File: src/rtl/uart_rx_buffer_pkg.sv
// ---------------------------------------------------------------------------
// uart_rx_buffer_pkg
// Shared definitions for the UART receive-side byte buffer:
//   - default byte width and FIFO depth
//   - capture FSM state encoding used by uart_rx_buffer
// ---------------------------------------------------------------------------
package uart_rx_buffer_pkg;

  localparam int DEF_DATA_W = 8;
  localparam int DEF_DEPTH  = 16;
  localparam int DEF_ADDR_W = $clog2(DEF_DEPTH);

  // Capture handshake with the receiver's ready / clear-ready pair.
  typedef enum logic [1:0] {
    sIdle  = 2'b00,
    sClear = 2'b01,
    sWait  = 2'b10
  } cap_state_t;

endpackage

File: src/rtl/uart_rx_buffer_if.sv
// ---------------------------------------------------------------------------
// uart_rx_buffer_if
// Bundles the receiver-side handshake and the consumer-side show-ahead read
// port of uart_rx_buffer.
//   i_rx_data / i_rx_ready / o_rx_clear : byte handshake with the UART receiver
//   o_data / o_valid / i_read           : show-ahead FIFO head and pop strobe
//   o_count / o_full                    : occupancy status
//   o_overflow / i_clear_overflow       : sticky dropped-byte flag and its clear
// Modports:
//   master : the surrounding logic (receiver + consumer), drives the i_* signals
//   slave  : the buffer itself, drives the o_* signals
// ---------------------------------------------------------------------------
interface uart_rx_buffer_if
  import uart_rx_buffer_pkg::*;
#(
  parameter int DATA_W = DEF_DATA_W,
  parameter int ADDR_W = DEF_ADDR_W
) ();

  logic [DATA_W-1:0] i_rx_data;
  logic              i_rx_ready;
  logic              o_rx_clear;
  logic [DATA_W-1:0] o_data;
  logic              o_valid;
  logic              i_read;
  logic [ADDR_W:0]   o_count;
  logic              o_full;
  logic              o_overflow;
  logic              i_clear_overflow;

  modport master (
    output i_rx_data, i_rx_ready, i_read, i_clear_overflow,
    input  o_rx_clear, o_data, o_valid, o_count, o_full, o_overflow
  );

  modport slave (
    input  i_rx_data, i_rx_ready, i_read, i_clear_overflow,
    output o_rx_clear, o_data, o_valid, o_count, o_full, o_overflow
  );

endinterface

File: src/rtl/uart_byte_fifo.sv
// ---------------------------------------------------------------------------
// uart_byte_fifo
// Synchronous show-ahead byte FIFO. Full/empty come from the occupancy count,
// so the pointers are free to wrap naturally modulo DEPTH.
// Ports:
//   i_clk, i_reset : clock and asynchronous active-high reset (control only;
//                    the storage array is never reset)
//   push, push_data: write request; accepted when not full, or when full and
//                    a pop happens on the same edge
//   pop            : read request; ignored while empty
//   head           : mem[rd_ptr], combinational; meaningful only when valid=1
//   valid, full    : count != 0, count == DEPTH
//   count          : occupancy 0..DEPTH
// ---------------------------------------------------------------------------
module uart_byte_fifo
  import uart_rx_buffer_pkg::*;
#(
  parameter int DEPTH  = DEF_DEPTH,
  parameter int ADDR_W = DEF_ADDR_W,
  parameter int DATA_W = DEF_DATA_W
) (
  input  logic              i_clk,
  input  logic              i_reset,
  input  logic              push,
  input  logic [DATA_W-1:0] push_data,
  input  logic              pop,
  output logic [DATA_W-1:0] head,
  output logic              valid,
  output logic [ADDR_W:0]   count,
  output logic              full
);

  localparam logic [ADDR_W:0] FULL_COUNT = DEPTH[ADDR_W:0];

  logic [DATA_W-1:0] mem [DEPTH];
  logic [ADDR_W-1:0] wr_ptr;
  logic [ADDR_W-1:0] rd_ptr;
  logic              wr_en;
  logic              rd_en;

  assign valid = (count != '0);
  assign full  = (count == FULL_COUNT);
  assign rd_en = pop & valid;
  // A pop on the same edge frees the slot the push needs.
  assign wr_en = push & (~full | rd_en);
  assign head  = mem[rd_ptr];

  always_ff @(posedge i_clk) begin
    if (wr_en) begin
      mem[wr_ptr] <= push_data;
    end
  end

  always_ff @(posedge i_clk or posedge i_reset) begin
    if (i_reset) begin
      wr_ptr <= '0;
      rd_ptr <= '0;
      count  <= '0;
    end else begin
      if (wr_en) begin
        wr_ptr <= wr_ptr + 1'b1;
      end
      if (rd_en) begin
        rd_ptr <= rd_ptr + 1'b1;
      end
      case ({wr_en, rd_en})
        2'b10:   count <= count + 1'b1;
        2'b01:   count <= count - 1'b1;
        default: count <= count;
      endcase
    end
  end

endmodule

File: src/rtl/uart_rx_buffer.sv
// ---------------------------------------------------------------------------
// uart_rx_buffer
// Receive-side byte buffer directly downstream of the UART receiver. Each
// completed byte is taken with a ready / clear-ready handshake, stored in
// uart_byte_fifo, and offered to the consumer through a show-ahead
// valid/read port. Bytes arriving while the FIFO is full (and not being
// drained on the same edge) are dropped and recorded in a sticky overflow.
// Ports:
//   i_clk   : system clock, shared with the receiver
//   i_reset : asynchronous active-high reset, shared with the receiver
//   bus     : uart_rx_buffer_if slave modport (handshake, read port, status)
// ---------------------------------------------------------------------------
module uart_rx_buffer
  import uart_rx_buffer_pkg::*;
#(
  parameter int DEPTH  = DEF_DEPTH,
  parameter int ADDR_W = DEF_ADDR_W,
  parameter int DATA_W = DEF_DATA_W
) (
  input logic              i_clk,
  input logic              i_reset,
  uart_rx_buffer_if.slave  bus
);

  cap_state_t state_q;
  cap_state_t state_d;
  logic       capture;
  logic       pop;
  logic       drop;
  logic       fifo_full;
  logic       fifo_valid;
  logic       overflow_q;

  always_ff @(posedge i_clk or posedge i_reset) begin
    if (i_reset) begin
      state_q <= sIdle;
    end else begin
      state_q <= state_d;
    end
  end

  // sWait holds off until the receiver drops ready, so a level that stays
  // high is captured exactly once.
  always_comb begin
    state_d = state_q;
    capture = 1'b0;
    case (state_q)
      sIdle: begin
        if (bus.i_rx_ready) begin
          capture = 1'b1;
          state_d = sClear;
        end
      end
      sClear: begin
        state_d = sWait;
      end
      sWait: begin
        if (!bus.i_rx_ready) begin
          state_d = sIdle;
        end
      end
      default: begin
        state_d = sIdle;
      end
    endcase
  end

  assign pop  = bus.i_read & fifo_valid;
  // Full with a simultaneous pop still accepts the byte; only a capture
  // into a full FIFO that is not being drained loses data.
  assign drop = capture & fifo_full & ~pop;

  // Setting wins over a same-cycle clear so no drop event goes unreported.
  always_ff @(posedge i_clk or posedge i_reset) begin
    if (i_reset) begin
      overflow_q <= 1'b0;
    end else if (drop) begin
      overflow_q <= 1'b1;
    end else if (bus.i_clear_overflow) begin
      overflow_q <= 1'b0;
    end
  end

  uart_byte_fifo #(
    .DEPTH  (DEPTH),
    .ADDR_W (ADDR_W),
    .DATA_W (DATA_W)
  ) u_fifo (
    .i_clk     (i_clk),
    .i_reset   (i_reset),
    .push      (capture),
    .push_data (bus.i_rx_data),
    .pop       (pop),
    .head      (bus.o_data),
    .valid     (fifo_valid),
    .count     (bus.o_count),
    .full      (fifo_full)
  );

  assign bus.o_rx_clear = (state_q == sClear);
  assign bus.o_valid    = fifo_valid;
  assign bus.o_full     = fifo_full;
  assign bus.o_overflow = overflow_q;

endmodule
File: src/flat_wrapper.sv
// flat-port wrapper written by rule: the top's interface ports become plain ports
module uart_rx_buffer_flat import uart_rx_buffer_pkg::*;
#(
  parameter int DEPTH  = DEF_DEPTH,
  parameter int ADDR_W = DEF_ADDR_W,
  parameter int DATA_W = DEF_DATA_W
)
  (i_clk, i_reset, bus_i_rx_data, bus_i_rx_ready, bus_i_read, bus_i_clear_overflow, bus_o_rx_clear, bus_o_data, bus_o_valid, bus_o_count, bus_o_full, bus_o_overflow);
  uart_rx_buffer_if #(.DATA_W(DATA_W), .ADDR_W(ADDR_W)) bus_i ();
  input logic i_clk;
  input logic i_reset;
  input wire logic [$bits(bus_i.i_rx_data)-1:0] bus_i_rx_data;
  input wire logic [$bits(bus_i.i_rx_ready)-1:0] bus_i_rx_ready;
  input wire logic [$bits(bus_i.i_read)-1:0] bus_i_read;
  input wire logic [$bits(bus_i.i_clear_overflow)-1:0] bus_i_clear_overflow;
  output wire logic [$bits(bus_i.o_rx_clear)-1:0] bus_o_rx_clear;
  output wire logic [$bits(bus_i.o_data)-1:0] bus_o_data;
  output wire logic [$bits(bus_i.o_valid)-1:0] bus_o_valid;
  output wire logic [$bits(bus_i.o_count)-1:0] bus_o_count;
  output wire logic [$bits(bus_i.o_full)-1:0] bus_o_full;
  output wire logic [$bits(bus_i.o_overflow)-1:0] bus_o_overflow;
  assign bus_i.i_rx_data = bus_i_rx_data;
  assign bus_i.i_rx_ready = bus_i_rx_ready;
  assign bus_i.i_read = bus_i_read;
  assign bus_i.i_clear_overflow = bus_i_clear_overflow;
  assign bus_o_rx_clear = bus_i.o_rx_clear;
  assign bus_o_data = bus_i.o_data;
  assign bus_o_valid = bus_i.o_valid;
  assign bus_o_count = bus_i.o_count;
  assign bus_o_full = bus_i.o_full;
  assign bus_o_overflow = bus_i.o_overflow;
  uart_rx_buffer #(.DEPTH(DEPTH), .ADDR_W(ADDR_W), .DATA_W(DATA_W)) u_core (.i_clk(i_clk), .i_reset(i_reset), .bus(bus_i));
endmodule
File: config.mk
export PLATFORM = asap7
export DESIGN_NAME = uart_rx_buffer_flat
export DESIGN_NICKNAME = d
export VERILOG_FILES = /design/src/rtl/uart_rx_buffer_pkg.sv /design/src/rtl/uart_rx_buffer_if.sv /design/src/rtl/uart_byte_fifo.sv /design/src/rtl/uart_rx_buffer.sv /design/src/flat_wrapper.sv
export SDC_FILE = /design/constraint.sdc
export NUM_CORES = 1
export LEC_CHECK = 0
export BUFFER_PORTS_ARGS = -buffer_cell BUFx2_ASAP7_75t_R
export CAP_MARGIN = 15
export CORE_UTILIZATION = 55
export CORNER = BC
export CTS_CLUSTER_DIAMETER = 8
export DETAILED_ROUTE_END_ITERATION = 8
export PLACE_DENSITY = 0.74
export SLEW_MARGIN = 20
export SYNTH_ARGS = -nofsm -noshare
export SYNTH_HDL_FRONTEND = slang
export SYNTH_SLANG_ARGS = --single-unit
export TNS_END_PERCENT = 50
File: constraint.sdc
# times in ps, capacitances in fF
create_clock -name i_clk -period 750 [get_ports i_clk]
set_clock_uncertainty 5 [all_clocks]
set_input_delay 75 -clock i_clk [delete_from_list [all_inputs] [get_ports i_clk]]
set_output_delay 75 -clock i_clk [all_outputs]
set_load 1 [all_outputs]
==> results.ini, run 1 <==
[cts]
htree_levels=4
ctsResizeCount=0
clkLatencyLatePin_ps=62
clkTransAtPathRegs_ps=12
cts_setup_buffers=0
clk_path_buf_depth=2
ctsHoldBuffers=0
root_buffer=BUFx4
numCtsBuffers=17
cts_sinks=144
cts_tree=done

[grt]
grt_use_m3_pct=20.5
grt_use_total_pct=9.69
grt_pass1_wl_um=3000
grt_pass1_vias=5907
top_usage_layer=M2
grt_overflow_total=0
grt_max_degree=71
grtUsagem4_pct=2.26
m2_usage_pct=21.3

[hold_path]
hold_depth=3
worstHoldStart=bus_i_clear_overflow
min-delay-path-class=in -> reg
holdPathEnd=u_core.bus.o_overflow

[cells_and_area]
drive_gt1_share_pct=27.9
fin_nets=805
antenna_cells=0
multi_input_area_um2=49.3
fillers=939
utilization_pct=58.3
regArea_um2=43.4
area_delta_synth_final_pct=3.95

[timing]
setup_ws_ps=263
hold_violations=0
period_needed_ps=487
worst_slew_pin_slew_ps=232
finalCritPeriodShare_pct=64.9
rsz0062_at_grt=no
max_freq_mhz=2050
slew_viol_final=0
setup_tns_ps=0
setup_viol=0
slew_headroom_pct=27.3

[worst_setup_path]
startpoint_type=flip-flop
r2r-start=u_core.u_fifo.rd_ptr[0]
path_common_cell=AO21x1
reg2reg_to=u_core.u_fifo.rd_ptr[3]
path_max_fanout=70
crit_type=reg -> out
critPathRequiredTime_ps=670
end_kind=primary output
path_delay_family=flip-flops
critPathArrivalTime_ps=407
cp_slowest_cell=DFFASRHQNx1
worstRegToRegCells=4
path_cells=BUFx6f, OA211x2, OA21x2, AO21x1, AO21x1, BUFx2
slowest_delay_ps=119
ff2ff_setup_slack_ps=413
crit_buf_inv=2

[floorplanning]
die_w_um=15.7
ioPinCount=30
row_count=50
core_um2=184
die_h_um=15.7
initial_core_util_pct=56.0
dieArea_um2=247

[drt]
dr.pass1.iters=4
wl_um=1910
wl_per_cell_um=2.11
vias=6612
postRouteAntennaNets=0
drtIter0Drc=115
viasPerCell=7.32
drc=0

[yosys]
yosys-top-cells-area=DFFHQNx1 (36%), NAND2x1 (8.4%), NOR2x1 (8.0%)
ys_ff_latch=144
yosysMostFrequentCell=DFFHQNx1
async_flop_share_pct=11.1
synth_top_area_cell=DFFHQNx1
ys_seq_area_share_pct=42.0
synth_area_um2=103
syn_inst=789
synth_top_area_share_pct=36.1
avgSynthCellArea_um2=0.131
ys.warnings.count=1
synth.top_cells.by_count=DFFHQNx1 (128), NAND2x1 (99), NOR2x1 (94)
synth_cell_types=32
synth_ff_type=DFFHQNx1

[power]
power_leakage_nw=62.4
peakVddDrop_v=0.00347
finalPower_mw=1.75
pwr_density_cell_nw_per_um2=16300

[run_status]
status=complete, no violations

[place]
dp_slack_ps=367
hpwl_um=1240
gp_congestion=0.557
io_buffers=29

[job]
maxCapViolCount=0

[through the flow]
stage | area [um2] | std cells | hold WS [ps]
after floorplan | 104 | 804 | 38.9
after global placement | 102 | 871 | 40.0
after detailed placement | 102 | 871 | 39.9
after CTS | 107 | 903 | 19.7
after global routing | 107 | 903 | 19.0
final | 107 | 903 | 21.8
[worst min-delay path: cells and delay by family]
family                 cells  cell delay, ps
buffers and inverters      2              14
AO/OA/AOI/OAI              1              12
[sequential cells by signal (all words and copies together), names as in the netlist]
name / cells
u_core.state_q: 2
u_core.u_fifo.mem: 128
u_core.u_fifo.count: 5
u_core.u_fifo.rd_ptr: 4
u_core.bus.o_overflow: 1
u_core.u_fifo.wr_ptr: 4
[area by class of cell]
cell class              count  share of cell area, %
repair buffers             31                   2.18
clock buffers              25                   4.46
flip-flops and latches    144                   40.4
clock inverters             7                  0.502
well taps                 100                   2.71
multi-input cells         502                   45.9
inverters                  78                   3.19
tie cells                  16                  0.651
[cells in the final DEF (no fill, tap or decap), types with 2 or more instances in the layout]
cell type      n
AND4x1         3
OR4x1          2
AND5x2         5
BUFx10        16
OA21x2        52
AO21x2        26
BUFx2         31
INVx3          4
INVx1         78
OR3x1         18
OA211x2       56
FAx1           2
OAI21x1        9
OR5x1          3
NOR2x1        94
DFFASRHQNx1   16
DFFHQNx1     128
BUFx12         5
OR2x2         11
AOI211x1       2
NAND2x1       99
AOI21x1        2
TIEHIx1       16
XNOR2x2        7
AND2x2         3
AO21x1        90
AND3x1        14
INVx5          2
[cells by family (layout without fill, tap and decap cells)]
family | Yosys count | count (layout) | synth area share (%)
AO/OA/AOI/OAI | 238 | 238 | 23.3
XOR/XNOR | 8 | 8 | 1.26
adder cells (fa/ha/maj) | 2 | 2 | 0.395
buffers and inverters | 142 | 141 | 10.3
flip-flops | 144 | 144 | 42.0
other | 1 | 16 | 0.0423
AND/OR/NAND/NOR | 254 | 254 | 22.7
[routing by layer]
layer	vias to the layer above	wire, um
M1	2582	-
M2	3707	749
M3	282	985
M4	41	119
M5	0	49
M6	0	0
M7	-	0
[worst max path at each step]
| stage | start | end | cells past startpoint |
|---|---|---|---|
| 6_report | u_core.u_fifo.rd_ptr[0] | bus_o_data[7] | 6 |
| 2_1_floorplan | bus_i_rx_ready | u_core.u_fifo.count[3] | 10 |
| 3_3_place_gp | u_core.u_fifo.rd_ptr[0] | bus_o_data[3] | 7 |
| 4_1_cts | u_core.u_fifo.rd_ptr[0] | bus_o_data[5] | 7 |
| 3_5_place_dp | u_core.u_fifo.rd_ptr[0] | bus_o_data[5] | 7 |
| 5_1_grt | u_core.u_fifo.rd_ptr[0] | bus_o_data[7] | 7 |
[power by group]
part / internal [mW] / switching [mW]
Clock: 0.182 / 0.116
Sequential: 0.551 / 0.151
Combinational: 0.432 / 0.317
Note: power is estimated with default switching activity, not from simulation.
==> run 2: changes to the inputs <==
- ABC_AREA: unset -> 1
- clock period: 750 -> 480 ps (I/O delays scaled with it)
==> run 2 against run 1 <==
- design area increased by 3.0%
- total power is 65% higher
- first-iteration DRC count up 120%
- register-to-register slack worse by 260 ps
- setup slack got worse by 170 ps
- synthesized area grew 0.21%
- non-clock buffer count up 12
==> results.ini, run 2 <==
[run_status]
status=complete, no violations

[power]
pwr_density_cell_nw_per_um2=26100
p_clk_share_pct=15.2
peakVddDrop_v=0.00602
p_sw_mw=1.12
switching_share_pct=39.0
power_frac_seq_pct=35.8
intPower_mw=1.76
power_leakage_nw=57.1
p_comb_share_pct=49.0

[cts]
ctsResizeCount=0
cts_setup_buffers=0
cts_tree=done
root_buffer=BUFx4
clkLatencyLatePin_ps=63
ctsHoldBuffers=10
clk_path_buf_depth=2
numCtsBuffers=17
cts_sinks=144
htree_levels=4
clkTransAtPathRegs_ps=12

[job]
maxCapViolCount=0

[grt]
grt_pass1_vias=6685
grt_pass1_wl_um=3480
grt_max_degree=65
grt_use_total_pct=11.2
grt_overflow_total=0

[cells_and_area]
reg_top3=u_core.u_fifo.mem: 128 flops, u_core.u_fifo.count: 5 flops
antenna_cells=0
fin_nets=808
fillers=913
top_register=u_core.u_fifo.mem
layout_common_cells=AO21x1 (246), OAI21x1 (143), DFFHQNx1 (128)
utilization_pct=60.0
final_common_cell=AO21x1
largest_register_ffs=128
area_delta_synth_final_pct=6.87
drive_gt1_share_pct=16.1

[timing]
setup_viol=0
rsz0062_at_grt=no
finalCritPeriodShare_pct=81.1
hold_violations=0
period_needed_ps=389
slew_viol_final=0
worst_slew_pin_slew_ps=207
hold_ws_ps=2.43
setup_tns_ps=0
max_freq_mhz=2570
slew_headroom_pct=35.3

[yosys]
synth_top_area_share_pct=36.0
ys.warnings.count=1
ys_seq_area_share_pct=41.9
syn_inst=776
synth_area_um2=104
yosys-top-cells-area=DFFHQNx1 (36%), AO21x1 (21%), OAI21x1 (16%)
synth.top_cells.by_count=AO21x1 (246), OAI21x1 (143), DFFHQNx1 (128)
ys_ff_latch=144
synth_cell_types=25
avgSynthCellArea_um2=0.133
synth_top_area_cell=DFFHQNx1
yosysMostFrequentCell=AO21x1
synth_ff_type=DFFHQNx1
async_flop_share_pct=11.1

[place]
gp_congestion=0.587
hpwl_um=1450
io_buffers=29

[drt]
wl_per_cell_um=2.43
drc=0
wl_um=2200
viasPerCell=7.84
drtIter0Drc=254
postRouteAntennaNets=0
dr.pass1.iters=4
vias=7104

[worst_setup_path]
end_kind=primary output
crit_type=reg -> out
path_max_fanout=35
path_cells=BUFx3, INVx1, AO21x1, AO21x1, AND2x2, AOI21x1, NAND2x1, NAND2x1, BUFx2
crit_buf_inv=3
cp_slowest_cell=INVx1
ff2ff_setup_slack_ps=153
slowest_delay_ps=82
startpoint_type=flip-flop
path_delay_family=buffers and inverters
critPathArrivalTime_ps=336
critPathRequiredTime_ps=427

[floorplanning]
die_h_um=15.7
die_w_um=15.7
ioPinCount=30
initial_core_util_pct=56.2
row_count=50
dieArea_um2=247
core_um2=184

[hold_path]
min-delay-path-class=in -> async

-- run 2: changes by cell type in the layout (fill, tap and decap cells not counted), moves of 18 or more --
cell,delta
OA21x2,-35
OAI21x1,+134
OA211x2,-56
INVx1,-46
NAND2x1,-52
AO21x1,+156
OR3x1,-18
NOR2x1,-76
AO21x2,-26
-- run 2: power by group through the flow --
stage / Sequential, mW / Clock (mW) / Combinational, mW
4_1_cts: 1.03 / 0.441 / 1.41
3_5_place_dp: 1.05 / 0 / 1.41
2_1_floorplan: 1.01 / 0 / 1.29
5_1_grt: 1.04 / 0.455 / 1.48
3_3_place_gp: 1.04 / 0 / 1.39
6_report: 1.03 / 0.440 / 1.41
-- run 2: cell type report --
type / instances / area (um2) / share of cell area [%]
Sequential cell: 144 / 43.4 / 39.2
Multi-Input combinational cell: 536 / 53.9 / 48.7
Timing Repair Buffer: 43 / 3.19 / 2.88
Clock inverter: 11 / 0.962 / 0.869
Inverter: 35 / 1.59 / 1.44
Tie cell: 16 / 0.700 / 0.632
Clock buffer: 21 / 4.02 / 3.64
Tap cell: 100 / 2.92 / 2.63
-- run 2: final timing paths --
path                                          start                  endpoint  cells after the start
min                                         i_reset         u_core.state_q[1]                      2
min in group i_clk                   bus_i_rx_ready         u_core.state_q[1]                      3
max reg2reg                  u_core.u_fifo.count[3]   u_core.u_fifo.wr_ptr[3]                      7
min reg2reg                u_core.u_fifo.mem[10][2]  u_core.u_fifo.mem[10][2]                      2
max                         u_core.u_fifo.rd_ptr[1]             bus_o_data[0]                      9
max in group asynchronous                   i_reset    u_core.u_fifo.count[2]                      2
-- run 2: cell families (layout without fill, tap and decap cells) --
kind of cell / Yosys count / after routing / synth area share [%]
buf+inv: 95 / 110 / 6.01
compound gates: 426 / 426 / 40.8
flops: 144 / 144 / 41.9
other cells: 1 / 16 / 0.0422
xor+xnor: 8 / 8 / 1.24
fa+ha+maj: 2 / 2 / 0.394
simple gates: 100 / 100 / 9.59
-- run 2: metal layers --
layer	vias up	global-route usage (%)	wire, um
M7	-	0	0
M6	0	0	0
M5	2	3.02	46
M4	44	2.57	208
M3	436	22.6	1120
M2	3927	26.4	828
M1	2695	-	-
-- run 2: per-stage QoR --
| stage | std cells | worst slack [ps] | total power, mW | area (um2) |
|---|---|---|---|---|
| final | 906 | 90.7 | 2.89 | 111 |
| after global routing | 906 | 75.7 | 2.98 | 111 |
| after CTS | 906 | 90.3 | 2.88 | 111 |
| after detailed placement | 864 | 158 | 2.45 | 105 |
| after global placement | 864 | 160 | 2.43 | 105 |
| after floorplan | 791 | 210 | 2.30 | 104 |
==> run 3: changes to the inputs <==
- clock period: 480 -> 370 ps (I/O delays scaled with it)
==> run 3 against run 2 <==
- clock power rose by 46%
- via count is 3.1% higher
- sequential power is 29% higher
- total power is 32% higher
- design area rose by 2.1%
- combinational power increased by 31%
- setup slack got worse by 42 ps
- first-iteration DRC count decreased by 27%
- critical path type unchanged
==> results.ini, run 3 (synthesized netlist as in run 2, its figures left out) <==
[cells_and_area]
final_common_cell=AO21x1
top_register=u_core.u_fifo.mem
area_delta_synth_final_pct=9.16
layout_common_cells=AO21x1 (246), OAI21x1 (143), DFFHQNx1 (128)
final_cells=927
antenna_cells=0
fillers=942
multi_input_area_um2=53.9
drive_gt1_share_pct=18.3
fin_nets=829
regArea_um2=43.4
largest_register_ffs=128
reg_top3=u_core.u_fifo.mem: 128 flops, u_core.u_fifo.count: 5 flops

[grt]
grt_overflow_total=0
grt_pass1_wl_um=3450
grt_max_degree=65
grt_pass1_vias=6722
grt_use_total_pct=11.0

[hold_path]
min-delay-path-class=in -> async

[cts]
cts_tree=done
root_buffer=BUFx4
htree_levels=4
ctsResizeCount=0
clk_path_buf_depth=2
cts_sinks=144
clkTransAtPathRegs_ps=12
numCtsBuffers=17
cts_setup_buffers=0
clkLatencyLatePin_ps=62
ctsHoldBuffers=22

[timing]
setup_tns_ps=0
slew_headroom_pct=45.0
worst_slew_pin_slew_ps=176
slew_viol_final=0
rsz0062_at_grt=no
max_freq_mhz=3120
finalCritPeriodShare_pct=86.7
setup_viol=0
hold_violations=0
period_needed_ps=321

[power]
peakVddDrop_v=0.00706
power_frac_seq_pct=34.7
p_clk_share_pct=16.8
p_sw_mw=1.46
power_leakage_nw=59.2
switching_share_pct=38.2
finalPower_mw=3.82
pwr_density_cell_nw_per_um2=33800
intPower_mw=2.36
p_comb_share_pct=48.5

[run_status]
status=complete, no violations

[place]
hpwl_um=1400
io_buffers=29
placed_cells=873
gp_congestion=0.568

[drt]
drtIter0Drc=186
drc=0
m4_length_um=202
wl_m2_um=837
viasPerCell=7.90
route.m3.wl_um=1090
dr.pass1.iters=4
vias=7325
wl_per_cell_um=2.33
wl_um=2160
postRouteAntennaNets=0

[floorplanning]
initial_core_util_pct=56.2
dieArea_um2=247
die_w_um=15.7
ioPinCount=30
die_h_um=15.7
core_um2=184
row_count=50

[worst_setup_path]
worstRegToRegCells=12
critPathArrivalTime_ps=279
crit_type=reg -> out
end_kind=primary output
critPathRequiredTime_ps=328
startpoint_type=flip-flop
path_max_fanout=64

[job]
maxCapViolCount=0

run 3: cell count changes in the layout (fill, tap and decap cells not counted), moves of 2 or more:
| cell | before | now |
|---|---|---|
| BUFx2 | 40 | 51 |
| BUFx24 | 0 | 2 |
| INVx4 | 3 | 0 |
| BUFx3 | 4 | 14 |
| BUFx8 | 2 | 0 |
run 3: path summary, 6_finish.rpt:
| path | slack [ps] | start | endpoint |
|---|---|---|---|
| max | 49 | u_core.u_fifo.rd_ptr[0] | bus_o_data[0] |
| min | 3 | i_reset | u_core.u_fifo.wr_ptr[3] |
| max reg2reg | 76 | u_core.u_fifo.count[3] | u_core.u_fifo.count[3] |
| min reg2reg | 38 | u_core.u_fifo.mem[10][2] | u_core.u_fifo.mem[10][2] |
| max in group asynchronous | 335 | i_reset | u_core.u_fifo.wr_ptr[0] |
| min in group i_clk | 5 | bus_i_rx_ready | u_core.state_q[0] |
run 3: layout make-up:
class                   count  area share, %
repair buffers             64           4.29
clock buffers              23           4.35
flip-flops and latches    144           38.4
multi-input cells         536           47.7
clock inverters             9          0.696
well taps                 100           2.58
tie cells                  16          0.619
inverters                  35           1.41
run 3: worst max-delay path, stage by stage, from the launching register on:
cell	delay, ps
DFFASRHQNx1	43
BUFx3	44
AO21x1	34
AO21x1	16
AND2x2	15
AOI21x1	10
NAND2x1	10
NAND2x1	10
BUFx2	15
run 3: per-layer routing:
metal  share of wire, %  global-route usage [%]  vias up
M5                  1.3                    1.94        0
M4                  9.3                    2.70       41
M3                   51                    22.4      427
M2                   39                    26.4     4120
M1                    -                       -     2737
M6                    0                       0        0
M7                    0                       0        -
run 3: power by group through the flow:
stage | registers [mW] | clock network (mW) | logic (mW)
4_1_cts | 1.33 | 0.643 | 1.85
3_5_place_dp | 1.35 | 0 | 1.84
6_report | 1.33 | 0.642 | 1.85
5_1_grt | 1.34 | 0.663 | 1.93
3_3_place_gp | 1.34 | 0 | 1.81
2_1_floorplan | 1.31 | 0 | 1.67
run 3: metrics by stage:
step / util, % / worst slack, ps / cell area (um2) / hold WS (ps)
4_1_cts: 61.3 / 53.0 / 113 / 2.59
5_1_grt: 61.3 / 40.3 / 113 / 1.20
3_3_place_gp: 57.3 / 90.3 / 106 / 37.1
3_5_place_dp: 57.3 / 80.2 / 106 / 37.6
6_report: 61.3 / 49.0 / 113 / 2.98
2_1_floorplan: - / 100 / 104 / 34.3
